File: config.mk
export PLATFORM = asap7
export DESIGN_NAME = pc_sequencer
export DESIGN_NICKNAME = d
export VERILOG_FILES = /design/src/rtl/mips_pkg.sv /design/src/rtl/pc_next_mux.sv /design/src/rtl/pc_sequencer.sv
export SDC_FILE = /design/constraint.sdc
export NUM_CORES = 1
export LEC_CHECK = 0
export BUFFER_PORTS_ARGS = -buffer_cell BUFx3_ASAP7_75t_R
export CAP_MARGIN = 20
export CORE_UTILIZATION = 35
export CORNER = TC
export CTS_BUF_LIST = BUFx8_ASAP7_75t_R
export DETAILED_ROUTE_END_ITERATION = 12
export GPL_ROUTABILITY_DRIVEN = 0
export HOLD_SLACK_MARGIN = 12.0
export PLACE_DENSITY_LB_ADDON = 0.15
export REMOVE_ABC_BUFFERS = 1
export SYNTH_ARGS = -nofsm -noshare
export SYNTH_HDL_FRONTEND = slang
export SYNTH_HIERARCHICAL = 1
export SYNTH_MINIMUM_KEEP_SIZE = 0
export SYNTH_SLANG_ARGS = --single-unit
export TNS_END_PERCENT = 1
File: constraint.sdc
# times in ps, capacitances in fF
create_clock -name clk -period 415 [get_ports clk]
set_clock_uncertainty 20 [all_clocks]
set_input_delay 62.25 -clock clk [delete_from_list [all_inputs] [get_ports clk]]
set_output_delay 62.25 -clock clk [all_outputs]
set_load 1 [all_outputs]
File: src/rtl/mips_pkg.sv
// Shared definitions for the MIPS core front end: sequencer state encoding
// and default reset / exception vectors.
package mips_pkg;

    // Debug state machine encoding for the PC sequencer.
    typedef enum logic [1:0] {
        ST_RUN  = 2'd0,
        ST_HALT = 2'd1,
        ST_STEP = 2'd2
    } pc_state_t;

    // Default vectors; instances truncate or extend them to their address width.
    localparam logic [31:0] DEF_RESET_VEC = 32'h0000_0000;
    localparam logic [31:0] DEF_EXC_VEC   = 32'h0000_0180;

endpackage

File: src/rtl/pc_next_mux.sv
// Next-PC selection for the sequencer: a purely combinational priority chain
// of debug load, exception, hold, jump, branch and sequential fall-through.
// Targets coming from outside are forced onto a word boundary here.
module pc_next_mux
    import mips_pkg::*;
#(
    parameter int                 ADDR_W  = 32,
    parameter logic [ADDR_W-1:0]  EXC_VEC = ADDR_W'(DEF_EXC_VEC)
) (
    input  logic [ADDR_W-1:0] pc,
    input  logic [ADDR_W-1:0] pc_plus4,
    input  logic              load,
    input  logic [ADDR_W-1:0] pc_load,
    input  logic              advance,
    input  logic              stall,
    input  logic              exception,
    input  logic              jump,
    input  logic [ADDR_W-1:0] jump_target,
    input  logic              branch_taken,
    input  logic [ADDR_W-1:0] branch_target,
    output logic [ADDR_W-1:0] pc_next,
    output logic              epc_capture,
    output logic              count_advance
);

    // Clears the two byte-offset bits of an address.
    localparam logic [ADDR_W-1:0] ALIGN_MASK = {{(ADDR_W-2){1'b1}}, 2'b00};

    // Priority chain; only the jump/branch/sequential outcomes count as advances.
    always_comb begin
        pc_next       = pc;
        epc_capture   = 1'b0;
        count_advance = 1'b0;
        if (load) begin
            pc_next = pc_load & ALIGN_MASK;
        end else if (exception && advance) begin
            // Exception wins over stall so a stalled pipe can still trap.
            pc_next     = EXC_VEC;
            epc_capture = 1'b1;
        end else if (!advance || stall) begin
            pc_next = pc;
        end else begin
            count_advance = 1'b1;
            if (jump) begin
                pc_next = jump_target & ALIGN_MASK;
            end else if (branch_taken) begin
                pc_next = branch_target & ALIGN_MASK;
            end else begin
                pc_next = pc_plus4;
            end
        end
    end

endmodule

File: src/rtl/pc_sequencer.sv
// Program-counter sequencer: owns the fetch PC, exception PC, advance counter
// and the run/halt/single-step debug state machine. Next-PC selection is
// delegated to pc_next_mux.
module pc_sequencer
    import mips_pkg::*;
#(
    parameter int                ADDR_W    = 32,
    parameter logic [ADDR_W-1:0] RESET_VEC = ADDR_W'(DEF_RESET_VEC),
    parameter logic [ADDR_W-1:0] EXC_VEC   = ADDR_W'(DEF_EXC_VEC),
    parameter int                CNT_W     = 16,
    parameter bit                BOOT_HALT = 1'b0
) (
    input  logic              clk,
    input  logic              reset,
    input  logic              load,
    input  logic [ADDR_W-1:0] pc_load,
    input  logic              stall,
    input  logic              jump,
    input  logic [ADDR_W-1:0] jump_target,
    input  logic              branch_taken,
    input  logic [ADDR_W-1:0] branch_target,
    input  logic              exception,
    input  logic              halt_req,
    input  logic              step_req,
    input  logic              resume_req,
    output logic [ADDR_W-1:0] pc,
    output logic [ADDR_W-1:0] pc_plus4,
    output logic [ADDR_W-1:0] epc,
    output logic              fetch_valid,
    output logic              halted,
    output logic [CNT_W-1:0]  adv_cnt
);

    localparam pc_state_t BOOT_STATE = BOOT_HALT ? ST_HALT : ST_RUN;

    pc_state_t         state;
    pc_state_t         state_next;
    logic              advance;
    logic [ADDR_W-1:0] pc_next;
    logic              epc_capture;
    logic              count_advance;

    // A halt request takes effect in the same cycle it is seen, so RUN
    // with halt_req already counts as not advancing.
    assign advance     = (state == ST_RUN && !halt_req) || (state == ST_STEP);
    assign fetch_valid = advance && !stall && !load;
    assign halted      = (state == ST_HALT);
    assign pc_plus4    = pc + ADDR_W'(4);

    pc_next_mux #(
        .ADDR_W  (ADDR_W),
        .EXC_VEC (EXC_VEC)
    ) u_next_mux (
        .pc            (pc),
        .pc_plus4      (pc_plus4),
        .load          (load),
        .pc_load       (pc_load),
        .advance       (advance),
        .stall         (stall),
        .exception     (exception),
        .jump          (jump),
        .jump_target   (jump_target),
        .branch_taken  (branch_taken),
        .branch_target (branch_target),
        .pc_next       (pc_next),
        .epc_capture   (epc_capture),
        .count_advance (count_advance)
    );

    // Debug state register.
    always_ff @(posedge clk) begin
        if (!reset) begin
            state <= BOOT_STATE;
        end else begin
            state <= state_next;
        end
    end

    // Debug next-state: resume beats step in HALT; STEP always falls back to HALT.
    always_comb begin
        state_next = state;
        case (state)
            ST_RUN:  if (halt_req) state_next = ST_HALT;
            ST_HALT: begin
                if (resume_req) begin
                    state_next = ST_RUN;
                end else if (step_req) begin
                    state_next = ST_STEP;
                end
            end
            ST_STEP: state_next = ST_HALT;
            default: state_next = ST_HALT;
        endcase
    end

    // PC, exception PC and advance counter registers.
    always_ff @(posedge clk) begin
        if (!reset) begin
            pc      <= RESET_VEC;
            epc     <= '0;
            adv_cnt <= '0;
        end else begin
            pc <= pc_next;
            if (epc_capture) begin
                epc <= pc;
            end
            if (count_advance) begin
                adv_cnt <= adv_cnt + CNT_W'(1);
            end
        end
    end

endmodule

==> results of run 1 <==
-- sequential cells by signal, indices dropped and copies added (netlist names) --
register  count
pc           32
state         2
adv_cnt      16
epc          32
-- worst max path at each step --
stage | to | slack, ps
floorplan | adv_cnt[12] | -36
global placement | pc[24] | 18
detailed placement | pc[28] | 17
CTS | pc_plus4[28] | -15
global route | pc_plus4[28] | -26
finish | pc_plus4[31] | -14
-- per-stage QoR --
stage	setup WS [ps]	utilization, %	TNS [ps]	hold WS [ps]	std cells
detailed placement	17.0	45.5	0	49.1	937
global route	-25.6	46.8	-170	18.3	958
global placement	18.0	45.5	0	48.3	937
finish	-14.3	46.8	-55.2	22.1	958
CTS	-15.0	46.8	-62.7	20.0	958
floorplan	-35.8	-	-1183	44.1	584
-- layout make-up --
cell class	count	area, sq um
multi-input combinational	410	40.8
timing repair buffer	252	22.2
fill	1140	109
sequential	82	23.9
tap	106	3.09
clock buffer	11	1.92
inverter	92	4.02
clock inverter	5	0.350
-- routing by layer --
metal  GRT usage (%)  vias to the layer above  share of wire [%]
M1                 -                     2558                  -
M2              22.3                     3503                 40
M3              17.5                      448                 43
M4              4.34                      108                 12
M5              3.28                        0                4.6
M6                 0                        0                  0
M7                 0                        -                  0
-- worst max-delay path, stage by stage, from the launching register on --
cell,delay [ps]
DFFHQNx1,55
OR4x1,55
OR4x1,43
OR3x2,44
OR4x1,47
XNOR2x1,27
BUFx3,21
-- layout by cell type (no fill, tap or decap), drive strengths merged --
cell | netlist | routed
OA211 | 34 | 34
INV | 92 | 97
OAI21 | 9 | 9
AOI22 | 1 | 1
OR2 | 7 | 7
DFFHQN | 82 | 82
OA21 | 34 | 34
XOR2 | 1 | 1
AND4 | 1 | 1
AOI21 | 4 | 4
XNOR2 | 21 | 21
OR3 | 75 | 75
BUF | 50 | 263
AND2 | 79 | 79
OR5 | 5 | 5
AO21 | 37 | 37
OR4 | 13 | 13
NAND2 | 41 | 41
NOR2 | 3 | 3
OA22 | 2 | 2
AND3 | 15 | 15
AO32 | 28 | 28
-- cell families (layout without fill, tap and decap cells) --
| family | Yosys count | count (layout) | share of synthesized area [%] |
|---|---|---|---|
| AO/OA/AOI/OAI | 149 | 149 | 21.9 |
| XOR/XNOR | 22 | 22 | 4.93 |
| buffers and inverters | 142 | 360 | 11.0 |
| flip-flops | 82 | 82 | 32.9 |
| AND/OR/NAND/NOR | 239 | 239 | 29.3 |
-- what timing repair did --
item | CTS | global route
hold buffers | 2 | 0
setup endpoints to repair | 11 | 14
hold endpoints to repair | 1 | 0
setup buffers | 3 | 0
pin swaps | 12 | 1
gates resized for setup | 1 | 1
-- power by group through the flow --
stage,Sequential (mW),Clock (mW),Combinational [mW]
finish,0.255,0.181,0.151
global route,0.255,0.191,0.158
CTS,0.255,0.184,0.152
detailed placement,0.263,0,0.151
global placement,0.263,0,0.151
floorplan,0.265,0,0.0767
==> results.md, run 1 <==
- Status: finished with violations
- Failing checks: setup timing
- Die Ht: 16.4 um
- Pint: about 0.43 mW
- Final Cycle Share: 103%
- Vias per cell: roughly 6.9
- WL M4: between 200 and 300 um
- Area growth, synth to finish: 32.4%
- Total number of vias: 6617
- Seq/Total Area, Yosys: 32.9%
- Normalized max-slew margin: about a third
- Clock sink count: 82
- Maximum buffer depth of the clock tree: 2
- Maximum vdd drop: 1.60 mV
- Final setup viols: 7
- Clock Pin Slew Worst Setup and Hold Paths: 18 ps
- Fmax achieved: 2330 MHz
- Area after DPL: between 90 and 100 sq um
- Crit path launch: pc[18]
- Num ports: 220
- Setup WS post-layout: -14.3 ps
- Min-Delay Endpoint: pc[30]
- Synthesized area per cell: roughly 0.11 sq um
- Comb pwr share: 25.8%
- Final wirelength: between 2000 and 2500 um
- Hold Path Class: input port to register
- IO Port Bufs: about 210
- Setup CP Type: register to output port
- P_sw: 0.159 mW
- Total power: 0.587 mW
- Final Hold Viols: 0
- Worst slew pin tran: 208 ps
- Ant diodes: 0
- Clock Tree Root: BUFx8
- CP endpoint kind: output port
- RSZ-0062 raised after global routing: yes
- Top post-synthesis cells by area: DFFHQNx1 33%, AND2x2 9.5%, OR3x1 9.0%, INVx1 5.5%, OA211x2 5.5%
- Post-synthesis cell type count: 26
- Crit Path Max Fanout: 6
- First drt pass iteration count: 4
- Synthesis-stage register bit count: 82
- Synth Warn #: 33
- Die area: 269 sq um
- Number of remaining DRC errors: 0
- Final Cell Area: 96.3 sq um
- Synth area leader: DFFHQNx1
- Pleak: 100 nW
- Hold path depth: 3
- First-pass GRT wire length: 3230 um
- Critical R2R Capture: pc[31]
- Clk pwr share: 30.8%
- Fin. max-slew vios: 0
- Number of global-route vias before repair: 6374
- Die Span X: between 15 and 20 um
- CTS tree: done
- Reg2Reg Depth: 9
- Wire per inst: 2.25 um
- Mapped Cells: 634
- Seq pwr share: 43.4%
- Fraction of layout cells with a size suffix above 1: 52.0%
- Share of synthesized registers carrying an async set or reset: 0%
- Arr. time, crit path: 347 ps
- Synth cell count leaders: 92 x INVx1, 82 x DFFHQNx1, 79 x AND2x2
- WL M3: 930 um
- R2r setup slk: 19 ps
- Synth top area share: 32.9%
- Pwr dens: 6100 nW/um^2
- Reg-to-reg startpoint: pc[18]
- Worst skew pair latency: 54 ps
- Sw frac: 27.0%
- Synth Flop Type: DFFHQNx1
- Htree depth: 3
- Most frequent cell after synthesis: INVx1
- WP data required: 333 ps
- GRT Util Overall: 9.63%
- Synthesized cell area: between 70 and 80 sq um
- Initial DRC count: 109
- CP startpoint kind: register
- CORE AREA: roughly 200 sq um
- Nets: 953
- Gr ovfl total: 0
- CTS Buf Count: 9
- Rows: 53
- Tmin final: 429 ps
- Final HPWL DP: about 1600 um
- Wl on M2: 864 um
- Largest net degree at the start of global routing: 83
- MaxCap Viol Count: 0
- Initial Utilization: a little over a third
- Hold path startpoint: pc_load[30]
- Post-route ant nets: 0
No activity file was read; power rests on OpenSTA's default activity.
==> run 2: changes to the inputs <==
==> constraint.sdc (replaced) <==
# times in ps, capacitances in fF
create_clock -name clk -period 415 [get_ports clk]
set_clock_uncertainty 20 [all_clocks]
set_input_delay 41.5 -clock clk [delete_from_list [all_inputs] [get_ports clk]]
set_output_delay 41.5 -clock clk [all_outputs]
set_load 1 [all_outputs]
==> run 2 against run 1 <==
Net effect:
- the flow now finishes without violations
- worst setup slack improved by 21 ps
- final area increased by 2.2%
- routed wire length grew 1.7%
- register-to-register slack about the same
- non-clock buffer count up 35
- largest cell class unchanged
==> results.md, run 2 (synthesized netlist as in run 1, its figures left out) <==
- Reg-to-reg startpoint: pc[6] (was pc[18])
- RSZ-0062 raised after global routing: yes (unchanged)
- Gr ovfl total: 0 (unchanged)
- Hold path depth: 4 (was 3)
- Fraction of layout cells with a size suffix above 1: 53.8% (was 52.0%)
- Crit Path Max Fanout: 6 (unchanged)
- Tmin final: 408 ps (was 429 ps)
- Final HPWL DP: 1590 um (about the same)
- Place WS: 17.9 ps (was 17.0 ps)
- Arr. time, crit path: 347 ps (about the same)
- Pwr dens: 5870 nW/um^2 (was 6100 nW/um^2)
- Total number of vias: 6655 (was 6617)
- Initial Utilization: 35.4% (unchanged)
- CP startpoint kind: register (unchanged)
- WP data required: 354 ps (was 333 ps)
- Final setup viols: 0 (was 7)
- First drt pass iteration count: 4 (unchanged)
- Register area: 23.9 sq um (unchanged)
- Most frequent cells in the layout: 251 x BUFx3, 93 x INVx1, 82 x DFFHQNx1 (was 247 x BUFx3, 93 x INVx1, 82 x DFFHQNx1)
- Pleak: 102 nW (was 100 nW)
- Wire per inst: 2.21 um (was 2.25 um)
- GRT Util Overall: 9.86% (was 9.63%)
- Die Span X: 16.4 um (unchanged)
- Clock sink count: 82 (unchanged)
- Nets: 988 (was 953)
- M3 usage: 18.5% (was 17.5%)
- Number of remaining DRC errors: 0 (unchanged)
- Hold Path Class: input port to register (unchanged)
- Die Ht: 16.4 um (unchanged)
- Final Cell Area: 98.4 sq um (was 96.3 sq um)
- Ant diodes: 0 (unchanged)
- Die area: 269 sq um (unchanged)
- Final Hold Viols: 0 (unchanged)
- Worst skew pair latency: 54 ps (about the same)
- Largest net degree at the start of global routing: 83 (unchanged)
- Hold path startpoint: pc_load[26] (was pc_load[30])
- Htree depth: 3 (unchanged)
- Setup WS post-layout: 6.68 ps (was -14.3 ps)
- Total power: 0.578 mW (was 0.587 mW)
- Setup CP Type: register to output port (unchanged)
- Maximum vdd drop: 1.69 mV (was 1.60 mV)
- CTS Buf Count: 9 (unchanged)
- Fin. max-slew vios: 0 (unchanged)
- IO Port Bufs: 213 (unchanged)
- Maximum buffer depth of the clock tree: 2 (unchanged)
- First-pass GRT wire length: 3330 um (was 3230 um)
- Worst slew pin tran: 188 ps (was 208 ps)
- Commonest non-fill, non-tap cell in the layout: BUFx3 (unchanged)
- Min-Delay Endpoint: pc[26] (was pc[30])
- Post-route ant nets: 0 (unchanged)
- Num ports: 220 (unchanged)
- GR Util M4: 4.39% (was 4.34%)
- Clock Pin Slew Worst Setup and Hold Paths: 19 ps (was 18 ps)
- Fmax achieved: 2450 MHz (was 2330 MHz)
- MaxCap Viol Count: 0 (unchanged)
- GRT busiest layer: M2 (unchanged)
- CORE AREA: 206 sq um (unchanged)
- Area after DPL: 93.4 sq um (was 93.5 sq um)
- Rows: 53 (unchanged)
- Reg2Reg Depth: 9 (unchanged)
- R2r setup slk: 20 ps (was 19 ps)
- Area growth, synth to finish: 35.4% (was 32.4%)
- Number of global-route vias before repair: 6642 (was 6374)
- Fillers: 1108 (was 1140)
- Final wirelength: 2190 um (was 2150 um)
- Status: finished, final reports clean (was finished with violations)
- CP endpoint kind: output port (unchanged)
- Clock Tree Root: BUFx8 (unchanged)
- M2 usage: 22.5% (was 22.3%)
- CTS tree: done (unchanged)
- Vias per cell: 6.71 (was 6.91)
- Final Cycle Share: 98.4% (was 103%)
- Largest regs: epc x32, pc x32, adv_cnt x16 (unchanged)
- Initial DRC count: 119 (was 109)
- Critical R2R Capture: pc[28] (was pc[31])
- Multi-input logic area: 40.8 sq um (unchanged)
- Normalized max-slew margin: 41.2% (was 34.9%)
==> run 2: cell types whose count changed in the layout (fill, tap and decap cells not counted), sizes merged <==
cell,delta
INV,+1
BUF,+33
==> run 2: per-stage QoR <==
stage	std cells	setup TNS [ps]	util, %	hold slack (ps)
floorplan	584	-1183	-	23.4
global placement	937	0	45.5	41.6
detailed placement	937	0	45.5	42.2
CTS	989	0	47.8	16.7
global route	992	-4.67	47.9	16.7
finish	992	0	47.9	17.8
==> run 2: area by class of cell <==
cell class,instances,area share (%)
clock inverter,6,0.430
sequential,82,24.3
multi-input combinational,410,41.5
inverter,92,4.09
clock buffer,9,1.60
timing repair buffer,287,25.0
tap,106,3.14
==> run 2: routing by layer <==
| metal | share of wire (%) | routed length, um | up-vias |
|---|---|---|---|
| M3 | 44 | 961 | 449 |
| M5 | 4.2 | 91 | 0 |
| M1 | - | - | 2627 |
| M7 | 0 | 0 | - |
| M4 | 12 | 258 | 110 |
| M2 | 40 | 878 | 3469 |
| M6 | 0 | 0 | 0 |
==> run 2: where the power goes <==
group	total [mW]	switching (mW)	internal, mW
clock network	0.166	0.0866	0.0791
logic	0.157	0.0666	0.0906
registers	0.255	0.00701	0.248
total	0.578	0.160	0.418
==> run 2: worst max-delay path by stage <==
| stage | from | end | slack (ps) | cells past startpoint |
|---|---|---|---|---|
| 5_1_grt | pc[6] | pc_plus4[28] | -3 | 6 |
| 4_1_cts | pc[21] | pc_plus4[28] | 4 | 6 |
| 2_1_floorplan | state[0] | adv_cnt[12] | -36 | 9 |
| 6_report | pc[6] | pc_plus4[28] | 7 | 6 |
| 3_3_place_gp | pc[5] | pc[24] | 21 | 10 |
| 3_5_place_dp | pc[14] | pc[28] | 18 | 9 |
==> run 2: worst max-delay path: stages (launching register included) <==
cell and delay, ps:
DFFHQNx1 54, OR5x1 60, OR3x1 37, OR3x2 47, OR4x1 46, XNOR2x1 26, BUFx3 21
==> run 2: what timing repair did <==
item	CTS	global route
endpoints found under the setup margin	2	2
resized for setup	1	0
pin swaps	1	6
setup buffers	1	3
hold buffers	36	0
hold endpoints to repair	32	0
==> run 3: changes to the inputs <==
--- a/config.mk
+++ b/config.mk
@@ -5,7 +5,7 @@
 export SDC_FILE = /design/constraint.sdc
 export NUM_CORES = 1
 export LEC_CHECK = 0
-export BUFFER_PORTS_ARGS = -buffer_cell BUFx3_ASAP7_75t_R
+export BUFFER_PORTS_ARGS = -buffer_cell BUFx2_ASAP7_75t_R
 export CAP_MARGIN = 20
 export CORE_UTILIZATION = 35
 export CORNER = TC
==> run 3 against run 2 <==
Net effect:
- total power up 0.73%
- final area down 2.7%
- sequential share of layout area up 0.68 points
- non-clock buffer count unchanged
- clock-buffer cell count up 2
- register-to-register slack worse by 5 ps
- first-iteration DRC count up 5.9%
- worst hold slack better by 0.68 ps
- via count up 1.1%
- worst setup slack worse by 1.9 ps
- clock power up 9%
==> results.md, run 3 (synthesized netlist as in run 1, its figures left out) <==
- Tmin final: 410 ps (was 408 ps)
- Commonest non-fill, non-tap cell in the layout: BUFx2 (was BUFx3)
- Die Span X: 16.4 um (unchanged)
- Htree depth: 3 (unchanged)
- Die Ht: 16.4 um (unchanged)
- Final wirelength: 2210 um (was 2190 um)
- Gr ovfl total: 0 (unchanged)
- Reg2Reg Depth: 9 (unchanged)
- Die area: 269 sq um (unchanged)
- Initial Utilization: 35.4% (unchanged)
- Maximum vdd drop: 1.89 mV (was 1.69 mV)
- Final HPWL DP: 1590 um (about the same)
- R2r setup slk: 15 ps (was 20 ps)
- CORE AREA: 206 sq um (unchanged)
- Min-Delay Endpoint: pc[18] (was pc[26])
- Num ports: 220 (unchanged)
- Setup CP Type: register to output port (unchanged)
- Area growth, synth to finish: 31.7% (was 35.4%)
- Pleak: 93.1 nW (was 102 nW)
- CTS Buf Count: 9 (unchanged)
- Total number of vias: 6730 (was 6655)
- Final Hold Viols: 0 (unchanged)
- Reg-to-reg startpoint: pc[6] (unchanged)
- Normalized max-slew margin: 11.0% (was 41.2%)
- Status: finished, final reports clean (unchanged)
- Vias per cell: 6.78 (was 6.71)
- Hold path startpoint: pc_load[18] (was pc_load[26])
- Worst slew pin tran: 285 ps (was 188 ps)
- Slowest cell on crit path: OR5x1 (unchanged)
- Nets: 988 (unchanged)
- Fin. max-slew vios: 0 (unchanged)
- Critical R2R Capture: pc[28] (unchanged)
- Wire per inst: 2.22 um (was 2.21 um)
- Arr. time, crit path: 349 ps (was 347 ps)
- Fmax achieved: 2440 MHz (was 2450 MHz)
- Worst hold margin: 18.4 ps (was 17.8 ps)
- Number of global-route vias before repair: 6615 (was 6642)
- Fraction of layout cells with a size suffix above 1: 53.9% (was 53.8%)
- First drt pass iteration count: 4 (unchanged)
- Max incr delay on CP: 58 ps (was 60 ps)
- Final setup viols: 0 (unchanged)
- RSZ-0062 raised after global routing: yes (unchanged)
- Largest net degree at the start of global routing: 82 (was 83)
- Most frequent cells in the layout: 247 x BUFx2, 93 x INVx1, 82 x DFFHQNx1 (was 251 x BUFx3, 93 x INVx1, 82 x DFFHQNx1)
- GRT Util Overall: 9.81% (was 9.86%)
- Maximum buffer depth of the clock tree: 2 (unchanged)
- Pwr dens: 6080 nW/um^2 (was 5870 nW/um^2)
- Number of remaining DRC errors: 0 (unchanged)
- Post-route ant nets: 0 (unchanged)
- First-pass GRT wire length: 3320 um (was 3330 um)
- WP buf/inv: 1 (unchanged)
- Rows: 53 (unchanged)
- CP endpoint kind: output port (unchanged)
- Ant diodes: 0 (unchanged)
- WP data required: 354 ps (about the same)
- Hold Path Class: input port to register (unchanged)
- Clock sink count: 82 (unchanged)
- CTS tree: done (unchanged)
- Crit path cell chain: OR5x1 -> OR3x1 -> OR3x2 -> OR4x1 -> XNOR2x1 -> BUFx3 (unchanged)
- Initial DRC count: 126 (was 119)
- MaxCap Viol Count: 0 (unchanged)
- Largest regs: epc x32, pc x32, adv_cnt x16 (unchanged)
- Hold path depth: 4 (unchanged)
- Clock Tree Root: BUFx8 (unchanged)
- CP startpoint kind: register (unchanged)
- Clock Pin Slew Worst Setup and Hold Paths: 19 ps (about the same)
- Final Cycle Share: 98.8% (was 98.4%)
- IO Port Bufs: 213 (unchanged)
- Total power: 0.582 mW (was 0.578 mW)
- Crit Path Max Fanout: 6 (unchanged)
- Delay-heaviest family, CP: simple AND/OR/NAND/NOR gates (unchanged)
- Worst skew pair latency: 55 ps (was 54 ps)
==> run 3: cell count changes in the layout (fill, tap and decap cells not counted), sizes merged <==
cell / previous run / this run
BUF: 296 / 298
INV: 98 / 97
==> run 3: worst max-delay path by stage <==
stage	startpoint	to	cells past startpoint
5_1_grt	pc[5]	pc_plus4[28]	6
4_1_cts	pc[20]	pc_plus4[28]	6
3_3_place_gp	pc[5]	pc[24]	10
6_report	pc[6]	pc_plus4[28]	6
3_5_place_dp	pc[14]	pc[28]	9
2_1_floorplan	state[0]	adv_cnt[12]	9
==> run 3: what timing repair did <==
| item | CTS | global route |
|---|---|---|
| setup buffers | 0 | 4 |
| setup endpoints to repair | 3 | 4 |
| gates resized for setup | 1 | 3 |
| hold buffers | 36 | 0 |
| pin swaps | 2 | 7 |
| hold endpoints to repair | 32 | 0 |
==> run 3: metal layers <==
layer / vias to the layer above / global-route usage, % / wire (um)
M7: - / 0 / 0
M1: 2629 / - / -
M2: 3506 / 22.5 / 881
M6: 0 / 0 / 0
M4: 115 / 3.74 / 244
M5: 0 / 2.79 / 84
M3: 480 / 18.9 / 995
==> run 3: worst reg2reg max path, stage by stage (launching register included) <==
cell and delay, ps:
DFFHQNx1 53, OR5x1 58, OR3x1 38, OR3x2 47, OR4x1 49, XNOR2x1 27
AO21x1 23, OR3x1 29, AO32x1 30, AND2x2 20
==> run 3: per-stage QoR <==
step	area [sq um]	utilization, %	setup WS, ps	cells	setup TNS, ps
floorplan	68.7	-	-35.8	584	-1183
global route	95.7	46.6	-3.69	993	-6.13
finish	95.7	46.6	4.81	993	0
detailed placement	90.4	44.0	15.8	937	0
global placement	90.4	44.0	19.7	937	0
CTS	95.3	46.4	1.55	989	0
==> run 3: final cells by class <==
class | count | area [sq um]
repair buffers | 287 | 21.6
well taps | 106 | 3.09
flip-flops and latches | 82 | 23.9
clock inverters | 5 | 0.350
inverters | 92 | 4.02
clock buffers | 11 | 1.92
fillers | 1149 | 110
multi-input cells | 410 | 40.8
==> run 3: power breakdown <==
group	leakage (nW)	switching [mW]	total, mW	internal (mW)
sequential	18.3	0.00701	0.255	0.248
clock	2.98	0.0870	0.181	0.0941
combinational	71.9	0.0662	0.146	0.0799
